$ cat config.mk
export PLATFORM = asap7
export DESIGN_NAME = acc_seq_ctrl
export DESIGN_NICKNAME = d
export VERILOG_FILES = /design/src/rtl/acc_seq_ctrl.sv
export SDC_FILE = /design/constraint.sdc
export NUM_CORES = 1
export LEC_CHECK = 0
export ABC_AREA = 1
export CAP_MARGIN = 20
export CORE_AREA = 1 1 7.9 8.1
export CORNER = TC
export DETAILED_ROUTE_END_ITERATION = 10
export DIE_AREA = 0 0 8.9 9.1
export DONT_BUFFER_PORTS = 1
export PLACE_DENSITY = 0.6
export SLEW_MARGIN = 20
export SYNTH_ARGS = -nofsm -noshare
export SYNTH_HDL_FRONTEND = slang
export SYNTH_SLANG_ARGS = --single-unit
$ cat constraint.sdc
# times in ps, capacitances in fF
create_clock -name clk -period 230 [get_ports clk]
set_input_delay 11.5 -clock clk [delete_from_list [all_inputs] [get_ports clk]]
set_output_delay 11.5 -clock clk [all_outputs]
set_load 0.5 [all_outputs]
$ cat src/rtl/acc_seq_ctrl.sv
// Multi-operand accumulator wrapped around an external combinational N-bit adder.
// Optional signed overflow flag (out_ovf) is compiled in with `define SIGNED_OVF_EN.
module acc_seq_ctrl #(
   parameter int N     = 8,
   parameter int CNT_W = 4
) (
   input  logic             clk,
   input  logic             rst,
   input  logic             start,
   input  logic [CNT_W-1:0] len,
   input  logic             in_valid,
   input  logic [N-1:0]     in_data,
   output logic             in_ready,
   output logic [N-1:0]     add_a,
   output logic [N-1:0]     add_b,
   input  logic [N-1:0]     add_s,
   input  logic             add_cout,
   output logic             out_valid,
   output logic [N-1:0]     out_sum,
   output logic             out_carry,
   input  logic             out_ready,
   output logic             busy
`ifdef SIGNED_OVF_EN
   ,
   output logic             out_ovf
`endif
);

   typedef enum logic [1:0] {
      IDLE = 2'd0,
      LOAD = 2'd1,
      ADD  = 2'd2,
      DONE = 2'd3
   } state_t;

   state_t           state;
   state_t           state_n;
   logic [N-1:0]     acc;
   logic [N-1:0]     opnd;
   logic [CNT_W-1:0] remaining;
   logic             carry_flag;

   always_ff @(posedge clk) begin
      if (rst) state <= IDLE;
      else     state <= state_n;
   end

   always_comb begin
      state_n = state;
      case (state)
         IDLE: if (start)    state_n = (len == '0) ? DONE : LOAD;
         LOAD: if (in_valid) state_n = ADD;
         ADD:  state_n = (remaining == CNT_W'(1)) ? DONE : LOAD;
         DONE: if (out_ready) state_n = IDLE;
         default: state_n = IDLE;
      endcase
   end

   // The adder output is only sampled in ADD, a full cycle after opnd settles.
   always_ff @(posedge clk) begin
      if (rst) begin
         acc        <= '0;
         opnd       <= '0;
         remaining  <= '0;
         carry_flag <= 1'b0;
      end else begin
         case (state)
            IDLE: if (start) begin
               acc        <= '0;
               carry_flag <= 1'b0;
               remaining  <= len;
            end
            LOAD: if (in_valid) opnd <= in_data;
            ADD: begin
               acc        <= add_s;
               carry_flag <= carry_flag | add_cout;
               remaining  <= remaining - CNT_W'(1);
            end
            default: ;
         endcase
      end
   end

`ifdef SIGNED_OVF_EN
   logic ovf_flag;

   always_ff @(posedge clk) begin
      if (rst)
         ovf_flag <= 1'b0;
      else if (state == IDLE && start)
         ovf_flag <= 1'b0;
      else if (state == ADD && add_a[N-1] == add_b[N-1] && add_s[N-1] != add_a[N-1])
         ovf_flag <= 1'b1;
   end

   assign out_ovf = ovf_flag;
`endif

   assign in_ready  = (state == LOAD);
   assign out_valid = (state == DONE);
   assign busy      = (state != IDLE);
   assign add_a     = acc;
   assign add_b     = opnd;
   assign out_sum   = acc;
   assign out_carry = carry_flag;

endmodule

# After elaboration in Yosys (flattened, before gate mapping)
# Index checks and enable logic that the tools add are counted.
[classes]
addsub = 1
multipliers = 0
n_div = 0
order_cmp = 0
n_eq_ne = 7
shifts = 0
mux = 12
bitwise_logic = 1
reduce_logical = 7
[op_table]
columns = ["op", "count"]
rows = [
  ["$pmux 8 s2", 1],
  ["$mux 2", 5],
  ["$mux 8", 1],
  ["$pmux 2 s4", 1],
  ["$pmux 4 s2", 1],
  ["$eq 2x2->1 const B", 2],
  ["$eq 4x1->1 const B", 1],
  ["$logic_not 4->1", 1],
  ["$mux 4", 1],
  ["$ne 2x2->1 const B", 2],
  ["$reduce_and 2->1", 2],
  ["$reduce_bool 2->1", 2],
  ["$sub 4x1->4 const B", 1],
  ["$reduce_and 3->1", 1],
  ["$eq 2x1->1 const B", 1],
  ["$logic_not 2->1", 1],
  ["$ne 2x1->1 const B", 1],
  ["$pmux 1 s2", 1],
  ["$mux 1", 1],
  ["$or 1x1->1", 1],
]
[word_totals]
ff_bits = 23
latchBits = 0
mem_bits_rw = 0
rom_bits = 0
output_inout_bits = 28
memories = 0

# Logic depth before layout (Yosys ltp)
# Gate-level depths: netlist of run 1.
[depth]
depth_word = 4
depth_mapped = 7

# Worst setup path after synthesis of run 1
# Ideal clock, no wire load.
[synth_path]
path_type = "register to register"
startpoint = "register state[0]"
endpoint = "register remaining[2]"
setup_ps = 21.0
arrival_ps = 196.1
slack_ps = 13.0
stages_incl_launch_ff = 7
n_path_buf = 1
period_less_slack_ps = 217.0
path_cell_list = "DFFHQNx1 > INVx4 > AO21x2 > BUFx6f > AOI21x1 > OAI21x1 > AOI21x1"
[synth_via]
elab_chain_len = 3
word_cells_on_any_way = 6
classes_between = "eq/ne: 2; mux: 1; reduce/logical: 3"
[synth_rtl]
columns = ["element", "line_no", "source"]
rows = [
  ["start, declared", "36", "state_t state;"],
  ["start signal, assigned", "45", "else state <= state_n;"],
  ["$eq 2x2->1 or $logic_not 2->1 (tied branches)", "67", "case (state)"],
  ["$reduce_bool 2->1 (no line) or $ne 2x2->1 (tied branches)", "n/a", ""],
  ["$reduce_and 2->1 (no line)", "n/a", ""],
  ["end signal, assigned", "71", "remaining <= len;"],
  ["end signal, assigned", "77", "remaining <= remaining - CNT_W'(1);"],
  ["end, declared", "40", "logic [CNT_W-1:0] remaining;"],
]
# Several ways; a longest one is shown, not always the timed one.
# A chain may end at the register's enable or synchronous reset.

# Worst setup path in the final report of run 1
[layout_path]
startpoint = "register state[1]"
endpoint = "register remaining[3]"
# The elaborated chain is that of the path after synthesis.

==> results of run 1 <==
-- worst max-delay path, cell delays in order (launching register included) --
cell,delay (ps)
DFFHQNx1,76
BUFx3,31
NAND2x2,15
NOR2x1,21
AOI21x1,12
AO21x1,25
NOR2x1,11
BUFx2,19
-- sequential cells by signal, indices dropped and copies added, names as in the netlist --
| register | cells |
|---|---|
| add_a | 8 |
| add_b | 8 |
| remaining | 4 |
| state | 2 |
| out_carry | 1 |
-- final cells by class --
cell class,instances,area (um^2)
Sequential cell,23,6.72
Inverter,39,1.76
Timing Repair Buffer,40,3.05
Tap cell,52,1.52
Multi-Input combinational cell,84,8.35
Fill cell,257,26.4
Clock buffer,4,0.292
-- worst max-delay path by stage --
stage	from	end	cells after the start
2_1_floorplan	state[0]$_SDFFE_PP0P_	remaining[2]$_SDFFE_PP0P_	6
3_3_place_gp	state[0]$_SDFFE_PP0P_	remaining[2]$_SDFFE_PP0P_	5
3_5_place_dp	state[0]$_SDFFE_PP0P_	remaining[2]$_SDFFE_PP0P_	5
4_1_cts	state[0]$_SDFFE_PP0P_	remaining[2]$_SDFFE_PP0P_	5
5_1_grt	state[1]$_SDFFE_PP0P_	remaining[3]$_SDFFE_PP0P_	7
6_report	state[1]$_SDFFE_PP0P_	remaining[3]$_SDFFE_PP0P_	7
-- power groups by stage --
stage | combinational, mW | sequential, mW | clock, mW
after floorplan | 0.0706 | 0.145 | 0
after global placement | 0.0710 | 0.146 | 0
after detailed placement | 0.0718 | 0.146 | 0
after CTS | 0.0834 | 0.141 | 0.0551
after global routing | 0.0887 | 0.141 | 0.0570
final | 0.0838 | 0.141 | 0.0529
-- stage by stage --
step | instance area [um^2] | utilization, %
2_1_floorplan | 18.4 | -
3_3_place_gp | 19.0 | 39.6
3_5_place_dp | 19.0 | 39.6
4_1_cts | 21.6 | 44.9
5_1_grt | 21.7 | 45.1
6_report | 21.7 | 45.1
-- cells in the mapped netlist --
| library cell | instances |
|---|---|
| AND3x1 | 11 |
| AND2x2 | 9 |
| BUFx6f | 3 |
| AO21x1 | 10 |
| NOR3x1 | 2 |
| DFFHQNx1 | 23 |
| INVx1 | 37 |
| BUFx12f | 1 |
| BUFx2 | 12 |
| NAND2x1 | 16 |
| INVx2 | 1 |
| NOR2x1 | 9 |
| XOR2x2 | 1 |
| AOI21x1 | 9 |
| OR4x1 | 1 |
| INVx4 | 1 |
| NAND2x2 | 1 |
| AO21x2 | 1 |
| OA211x2 | 10 |
| AOI211x1 | 1 |
| OR2x2 | 1 |
| OAI21x1 | 2 |
-- cell families after synthesis --
group,after synthesis
buffers and inverters,55
AND/OR/NAND/NOR,50
AO/OA/AOI/OAI,33
flip-flops,23
XOR/XNOR,1
-- routing by layer --
metal  part of all wire, %  up-vias
M1                       -      545
M2                      35      654
M3                      45       74
M4                     9.4       40
M5                      10        0
M6                       0        0
M7                       0        -
-- repair_timing --
action,CTS,global route
gates resized for setup,0,1
endpoints found under the setup margin,0,2
setup buffers,0,1
endpoints found under the hold margin,23,0
hold buffers,31,0
==> implementation parameters, run 1 <==
Parameter                              Value

Layout
  Commonest non-fill, non-tap cell in the layout ... INVx1
  Inserted Diodes ... 0
  Post-route non-filler standard cell count ... 242
  Growth of design area from synthesis to finish ... 17.9%
  Number of nets in the final layout ... 217
  Fraction of layout cells with a size suffix above 1 ... 36.8%
  Most frequent cells in the layout ... INVx1 (37), BUFx2 (35), DFFHQNx1 (22)

Timing
  Transition at the pin with the smallest max-transition slack ... 103 ps
  Fin Hold WS ... 2.22 ps
  Count of endpoints failing hold in the final timing report ... 0
  Achievable frequency ... 4610 MHz
  Max Transition Viols Final ... 0
  Unrepaired setup endpoints after global routing ... false
  Layout Skew ... 3.98 ps
  Relative max-transition margin ... 67.9%
  Post-layout minimum cycle time ... 217 ps
  Final worst-path cycle share ... 94.3%
  Final setup viols ... 0
  Post-layout worst setup margin ... 13.1 ps
  Total Negative Setup Slacks ... 0 ps

GRT
  M2 capacity usage during global routing ... 10.3%
  Via count of the first global-routing pass ... 1359
  GRT Overall Usage ... 5.49%
  Overflow after GRT ... 0
  Largest net degree at the start of global routing ... 19
  Wire length of the first global-routing pass ... 557 um
  Top Usage Layer GRT ... M3
  Global-route track usage on M4 ... 1.85%
  M3 Use GR ... 11.2%

Worst setup path
  Maximum fanout encountered on the critical timing path ... 5
  Crit Reg-Reg Endpoint ... remaining[3]$_SDFFE_PP0P_
  Critical Path Start Type ... flip-flop
  Worst EP required ... 271 ps
  Critical path class ... reg -> reg
  CP Capture Type ... flip-flop
  Length in cells of the worst reg-to-reg path ... 7
  Arrival time reported for the critical path endpoint ... 258 ps
  Setup slack of the most critical reg-to-reg path ... 13 ps
  Source of the worst register-to-register timing path ... state[1]$_SDFFE_PP0P_

Hold path
  Hold Crit Depth ... 4
  Endpoint of the worst hold-timing path ... remaining[1]$_SDFFE_PP0P_
  Hold WC Path Type ... in -> reg
  Beginning of the worst hold path ... len[1]

Synthesis
  Post-synthesis simple-gate area fraction ... 25.0%
  Area contributors post-synth ... DFFHQNx1 (36%), INVx1 (8.8%), NAND2x1 (7.6%)
  XOR/XNOR Fraction of Synth Area ... 0.872%
  Combinational family with the most area after synthesis ... simple AND/OR/NAND/NOR gates
  Sequential element share of the synthesized area ... 36.5%
  Post-synthesis area per instance ... 0.114 um^2
  Compound-Gate Fraction of Synth Area ... 19.6%
  Post-synth design cell area ... 18.4 um^2
  Top cell type's share of synthesized area ... 36.5%
  Yosys warnings ... 1
  Adder-cell area share of the yosys netlist ... 0%
  Flip-flop and latch count after synthesis ... 23
  Cell taking the most area after synthesis ... DFFHQNx1
  Cell variety after synth ... 22
  Post-synthesis instance total ... 162
  Nets in the synthesized netlist ... 188

Die
  Vertical die dimension ... 9.10 um
  Number of I/O pins ... 54
  Die span in x ... 8.90 um
  Core area ... 48.1 um^2
  Floorplan die area ... 81.0 um^2
  Number of rows created at floorplan ... 26
  Effective utilization at floorplan ... 38.2%

Power and ir drop
  Post-route total power ... 277 uW
  Power density over cell area ... 12800 nW/um^2
  Relative contribution of the clock network to total power ... 19.1%
  Net switching power ... 86.9 uW
  Combinational power share ... 30.2%
  Switching power share of the total ... 31.3%
  Internal power component ... 190 uW
  Max IR drop VDD ... 2.74 mV
  Seq pwr share ... 50.7%
  Leakage ... 18.3 nW

Clock tree
  Clock tree from TritonCTS ... done
  Cell at the root of the clock tree ... BUFx2
  Register clock-pin slew on the reported worst setup and hold paths ... 38 ps
  Maximum level of the CTS H-tree ... 1
  Clock insertion delay at the later pin of the skew report ... 48 ps
  Maximum number of buffers from clock root to sink ... 2
  Sinks on Clock Net ... 23
  Number of CTS-inserted buffers ... 3

Detailed routing
  Avg Vias per Cell ... 5.43
  Routed via count ... 1313
  Total M4 wirelength after detailed routing ... 32 um
  Number of nets with antenna violations after routing ... 0
  Drt first pass iters ... 2
  M3 Wirelength ... 153 um
  Wirelength, routed ... 339 um
  First-iteration detailed-routing DRC count ... 8
  DRC violations left ... 0
  Wire length the detailed router placed on M2 ... 117 um
  Drt wl/cell ... 1.40 um

Place
  Port Buffers ... 0
  Gpl congestion ... 0.502
  Total half-perimeter wirelength after legalization and detailed placement ... 250 um
  Post-place setup slack ... 6.31 ps
  # placed instances ... 206

Outcome
  Run status ... completed

Run
  Reported max-cap violation count ... 0
No activity file was read; power rests on OpenSTA's default activity.
==> run 2, diff against run 1 <==
Settings changed: CORE_AREA 1 1 7.9 8.1 to 1 1 6.6 6.8, DIE_AREA 0 0 8.9 9.1 to 0 0 7.6 7.8, PLACE_DENSITY 0.6 to 0.82.
==> run 2 against run 1 <==
Effect of this change: first-iteration DRC count grew to 6.5 times the previous value; largest cell class unchanged; setup slack got worse by 1.9 ps; total power is 1.4% lower.
==> implementation parameters, run 2 (synthesis results as in run 1) <==
Parameter                              Value

Clock tree
  Clock tree from TritonCTS ... done (unchanged)
  Cell at the root of the clock tree ... BUFx2 (unchanged)
  Post-CTS setup buffers ... 0 (unchanged)
  Number of CTS-inserted buffers ... 3 (unchanged)
  Clock insertion delay at the later pin of the skew report ... 48 ps (about the same)
  Maximum level of the CTS H-tree ... 1 (unchanged)
  Maximum number of buffers from clock root to sink ... 2 (unchanged)
  Register clock-pin slew on the reported worst setup and hold paths ... 39 ps (was 38 ps)
  Sinks on Clock Net ... 23 (unchanged)

Die
  Number of I/O pins ... 54 (unchanged)
  Vertical die dimension ... 7.80 um (was 9.10 um)
  Die span in x ... 7.60 um (was 8.90 um)
  Core area ... 31.5 um^2 (was 48.1 um^2)
  Effective utilization at floorplan ... 58.3% (was 38.2%)
  Floorplan die area ... 59.3 um^2 (was 81.0 um^2)
  Number of rows created at floorplan ... 21 (was 26)

Worst setup path
  Length in cells of the worst reg-to-reg path ... 5 (was 7)
  Critical path class ... reg -> reg (unchanged)
  Critical Path Start Type ... flip-flop (unchanged)
  Arrival time reported for the critical path endpoint ... 253 ps (was 258 ps)
  Worst EP required ... 264 ps (was 271 ps)
  CP Capture Type ... flip-flop (unchanged)
  Maximum fanout encountered on the critical timing path ... 15 (was 5)

Detailed routing
  M3 Wirelength ... 157 um (was 153 um)
  Avg Vias per Cell ... 5.63 (was 5.43)
  Top layer used by detailed routing ... M5 (unchanged)
  Wirelength, routed ... 329 um (was 339 um)
  Number of nets with antenna violations after routing ... 0 (unchanged)
  DRC violations left ... 0 (unchanged)
  Total M4 wirelength after detailed routing ... 36 um (was 32 um)
  Wire length the detailed router placed on M2 ... 115 um (was 117 um)
  Routed via count ... 1283 (was 1313)
  First-iteration detailed-routing DRC count ... 52 (was 8)
  Drt first pass iters ... 3 (was 2)
  Drt wl/cell ... 1.44 um (was 1.40 um)

Place
  Total half-perimeter wirelength after legalization and detailed placement ... 245 um (was 250 um)
  Port Buffers ... 0 (unchanged)
  Gpl congestion ... 0.471 (was 0.502)

Timing
  Total Negative Setup Slacks ... 0 ps (unchanged)
  Final worst-path cycle share ... 95.2% (was 94.3%)
  Fin Hold WS ... 2.45 ps (was 2.22 ps)
  Achievable frequency ... 4570 MHz (was 4610 MHz)
  Unrepaired setup endpoints after global routing ... false (unchanged)
  Relative max-transition margin ... 69.2% (was 67.9%)
  Max Transition Viols Final ... 0 (unchanged)
  Final setup viols ... 0 (unchanged)
  Count of endpoints failing hold in the final timing report ... 0 (unchanged)
  Post-layout minimum cycle time ... 219 ps (was 217 ps)
  Transition at the pin with the smallest max-transition slack ... 98.6 ps (was 103 ps)
  Layout Skew ... 4.51 ps (was 3.98 ps)

Hold path
  Hold WC Path Type ... in -> reg (unchanged)
  Hold Crit Depth ... 5 (was 4)

Power and ir drop
  Leakage ... 17.7 nW (was 18.3 nW)
  Power density over cell area ... 13000 nW/um^2 (was 12800 nW/um^2)
  Max IR drop VDD ... 7.19 mV (was 2.74 mV)

GRT
  GRT Overall Usage ... 7.41% (was 5.49%)
  Via count of the first global-routing pass ... 1382 (was 1359)
  Wire length of the first global-routing pass ... 567 um (was 557 um)
  Overflow after GRT ... 0 (unchanged)
  Largest net degree at the start of global routing ... 19 (unchanged)

Layout
  Commonest non-fill, non-tap cell in the layout ... INVx1 (unchanged)
  Utilization of the core after routing ... 66.8% (was 45.1%)
  Inserted Diodes ... 0 (unchanged)
  Most frequent cells in the layout ... INVx1 (37), BUFx2 (34), DFFHQNx1 (22) (was INVx1 (37), BUFx2 (35), DFFHQNx1 (22))
  Register area ... 6.72 um^2 (unchanged)
  Fillers ... 175 (was 257)
  Area taken by multi-input logic gates ... 8.35 um^2 (unchanged)
  Number of nets in the final layout ... 213 (was 217)
  Growth of design area from synthesis to finish ... 14.5% (was 17.9%)
  Fraction of layout cells with a size suffix above 1 ... 35.5% (was 36.8%)

Outcome
  Run status ... completed (unchanged)

Run
  Reported max-cap violation count ... 0 (unchanged)
[run 2: changes by cell type in the layout (fill, tap and decap cells not counted), sizes merged]
cell and delta:
BUF -4
[run 2: layout make-up]
type | instances | area share, %
Tap cell | 42 | 5.81
Multi-Input combinational cell | 84 | 39.7
Clock buffer | 4 | 1.38
Inverter | 39 | 8.37
Timing Repair Buffer | 36 | 12.9
Sequential cell | 23 | 31.9
[run 2: repair_timing]
item,4_1_cts,5_1_grt
hold buffers,30,0
gates resized for setup,0,1
endpoints found under the setup margin,0,1
hold endpoints to repair,23,0
[run 2: through the flow]
stage | setup slack (ps) | std cells | instance area [um^2] | total power, mW
3_5_place_dp | 6.02 | 194 | 18.6 | 0.216
6_report | 11.1 | 228 | 21.1 | 0.273
5_1_grt | 5.16 | 228 | 21.1 | 0.282
2_1_floorplan | 13.0 | 162 | 18.4 | 0.215
4_1_cts | 1.91 | 228 | 21.1 | 0.275
3_3_place_gp | 11.4 | 194 | 18.6 | 0.214
[run 2: final timing paths]
path	start	slack [ps]	to
max reg2reg	state[0]$_SDFFE_PP0P_	11	remaining[2]$_SDFFE_PP0P_
max	state[0]$_SDFFE_PP0P_	11	remaining[2]$_SDFFE_PP0P_
min	out_ready	2	state[1]$_SDFFE_PP0P_
min reg2reg	remaining[1]$_SDFFE_PP0P_	73	remaining[1]$_SDFFE_PP0P_
[run 2: power by group]
group | switching (mW) | internal, mW | leakage [nW]
combinational | 0.0431 | 0.0370 | 12.3
clock | 0.0345 | 0.0178 | 0.273
sequential | 0.00786 | 0.133 | 5.17
[run 2: worst max-delay path: stages (launching register included)]
cell,delay [ps]
DFFHQNx2,82
INVx4,16
AO21x2,49
AOI21x1,26
OAI21x1,15
AOI21x1,14
[run 2: routing by layer]
metal | up-vias | track usage (%)
M1 | 537 | -
M2 | 618 | 14.5
M7 | - | 0
M5 | 0 | 2.91
M4 | 37 | 2.55
M3 | 91 | 16.1
M6 | 0 | 0
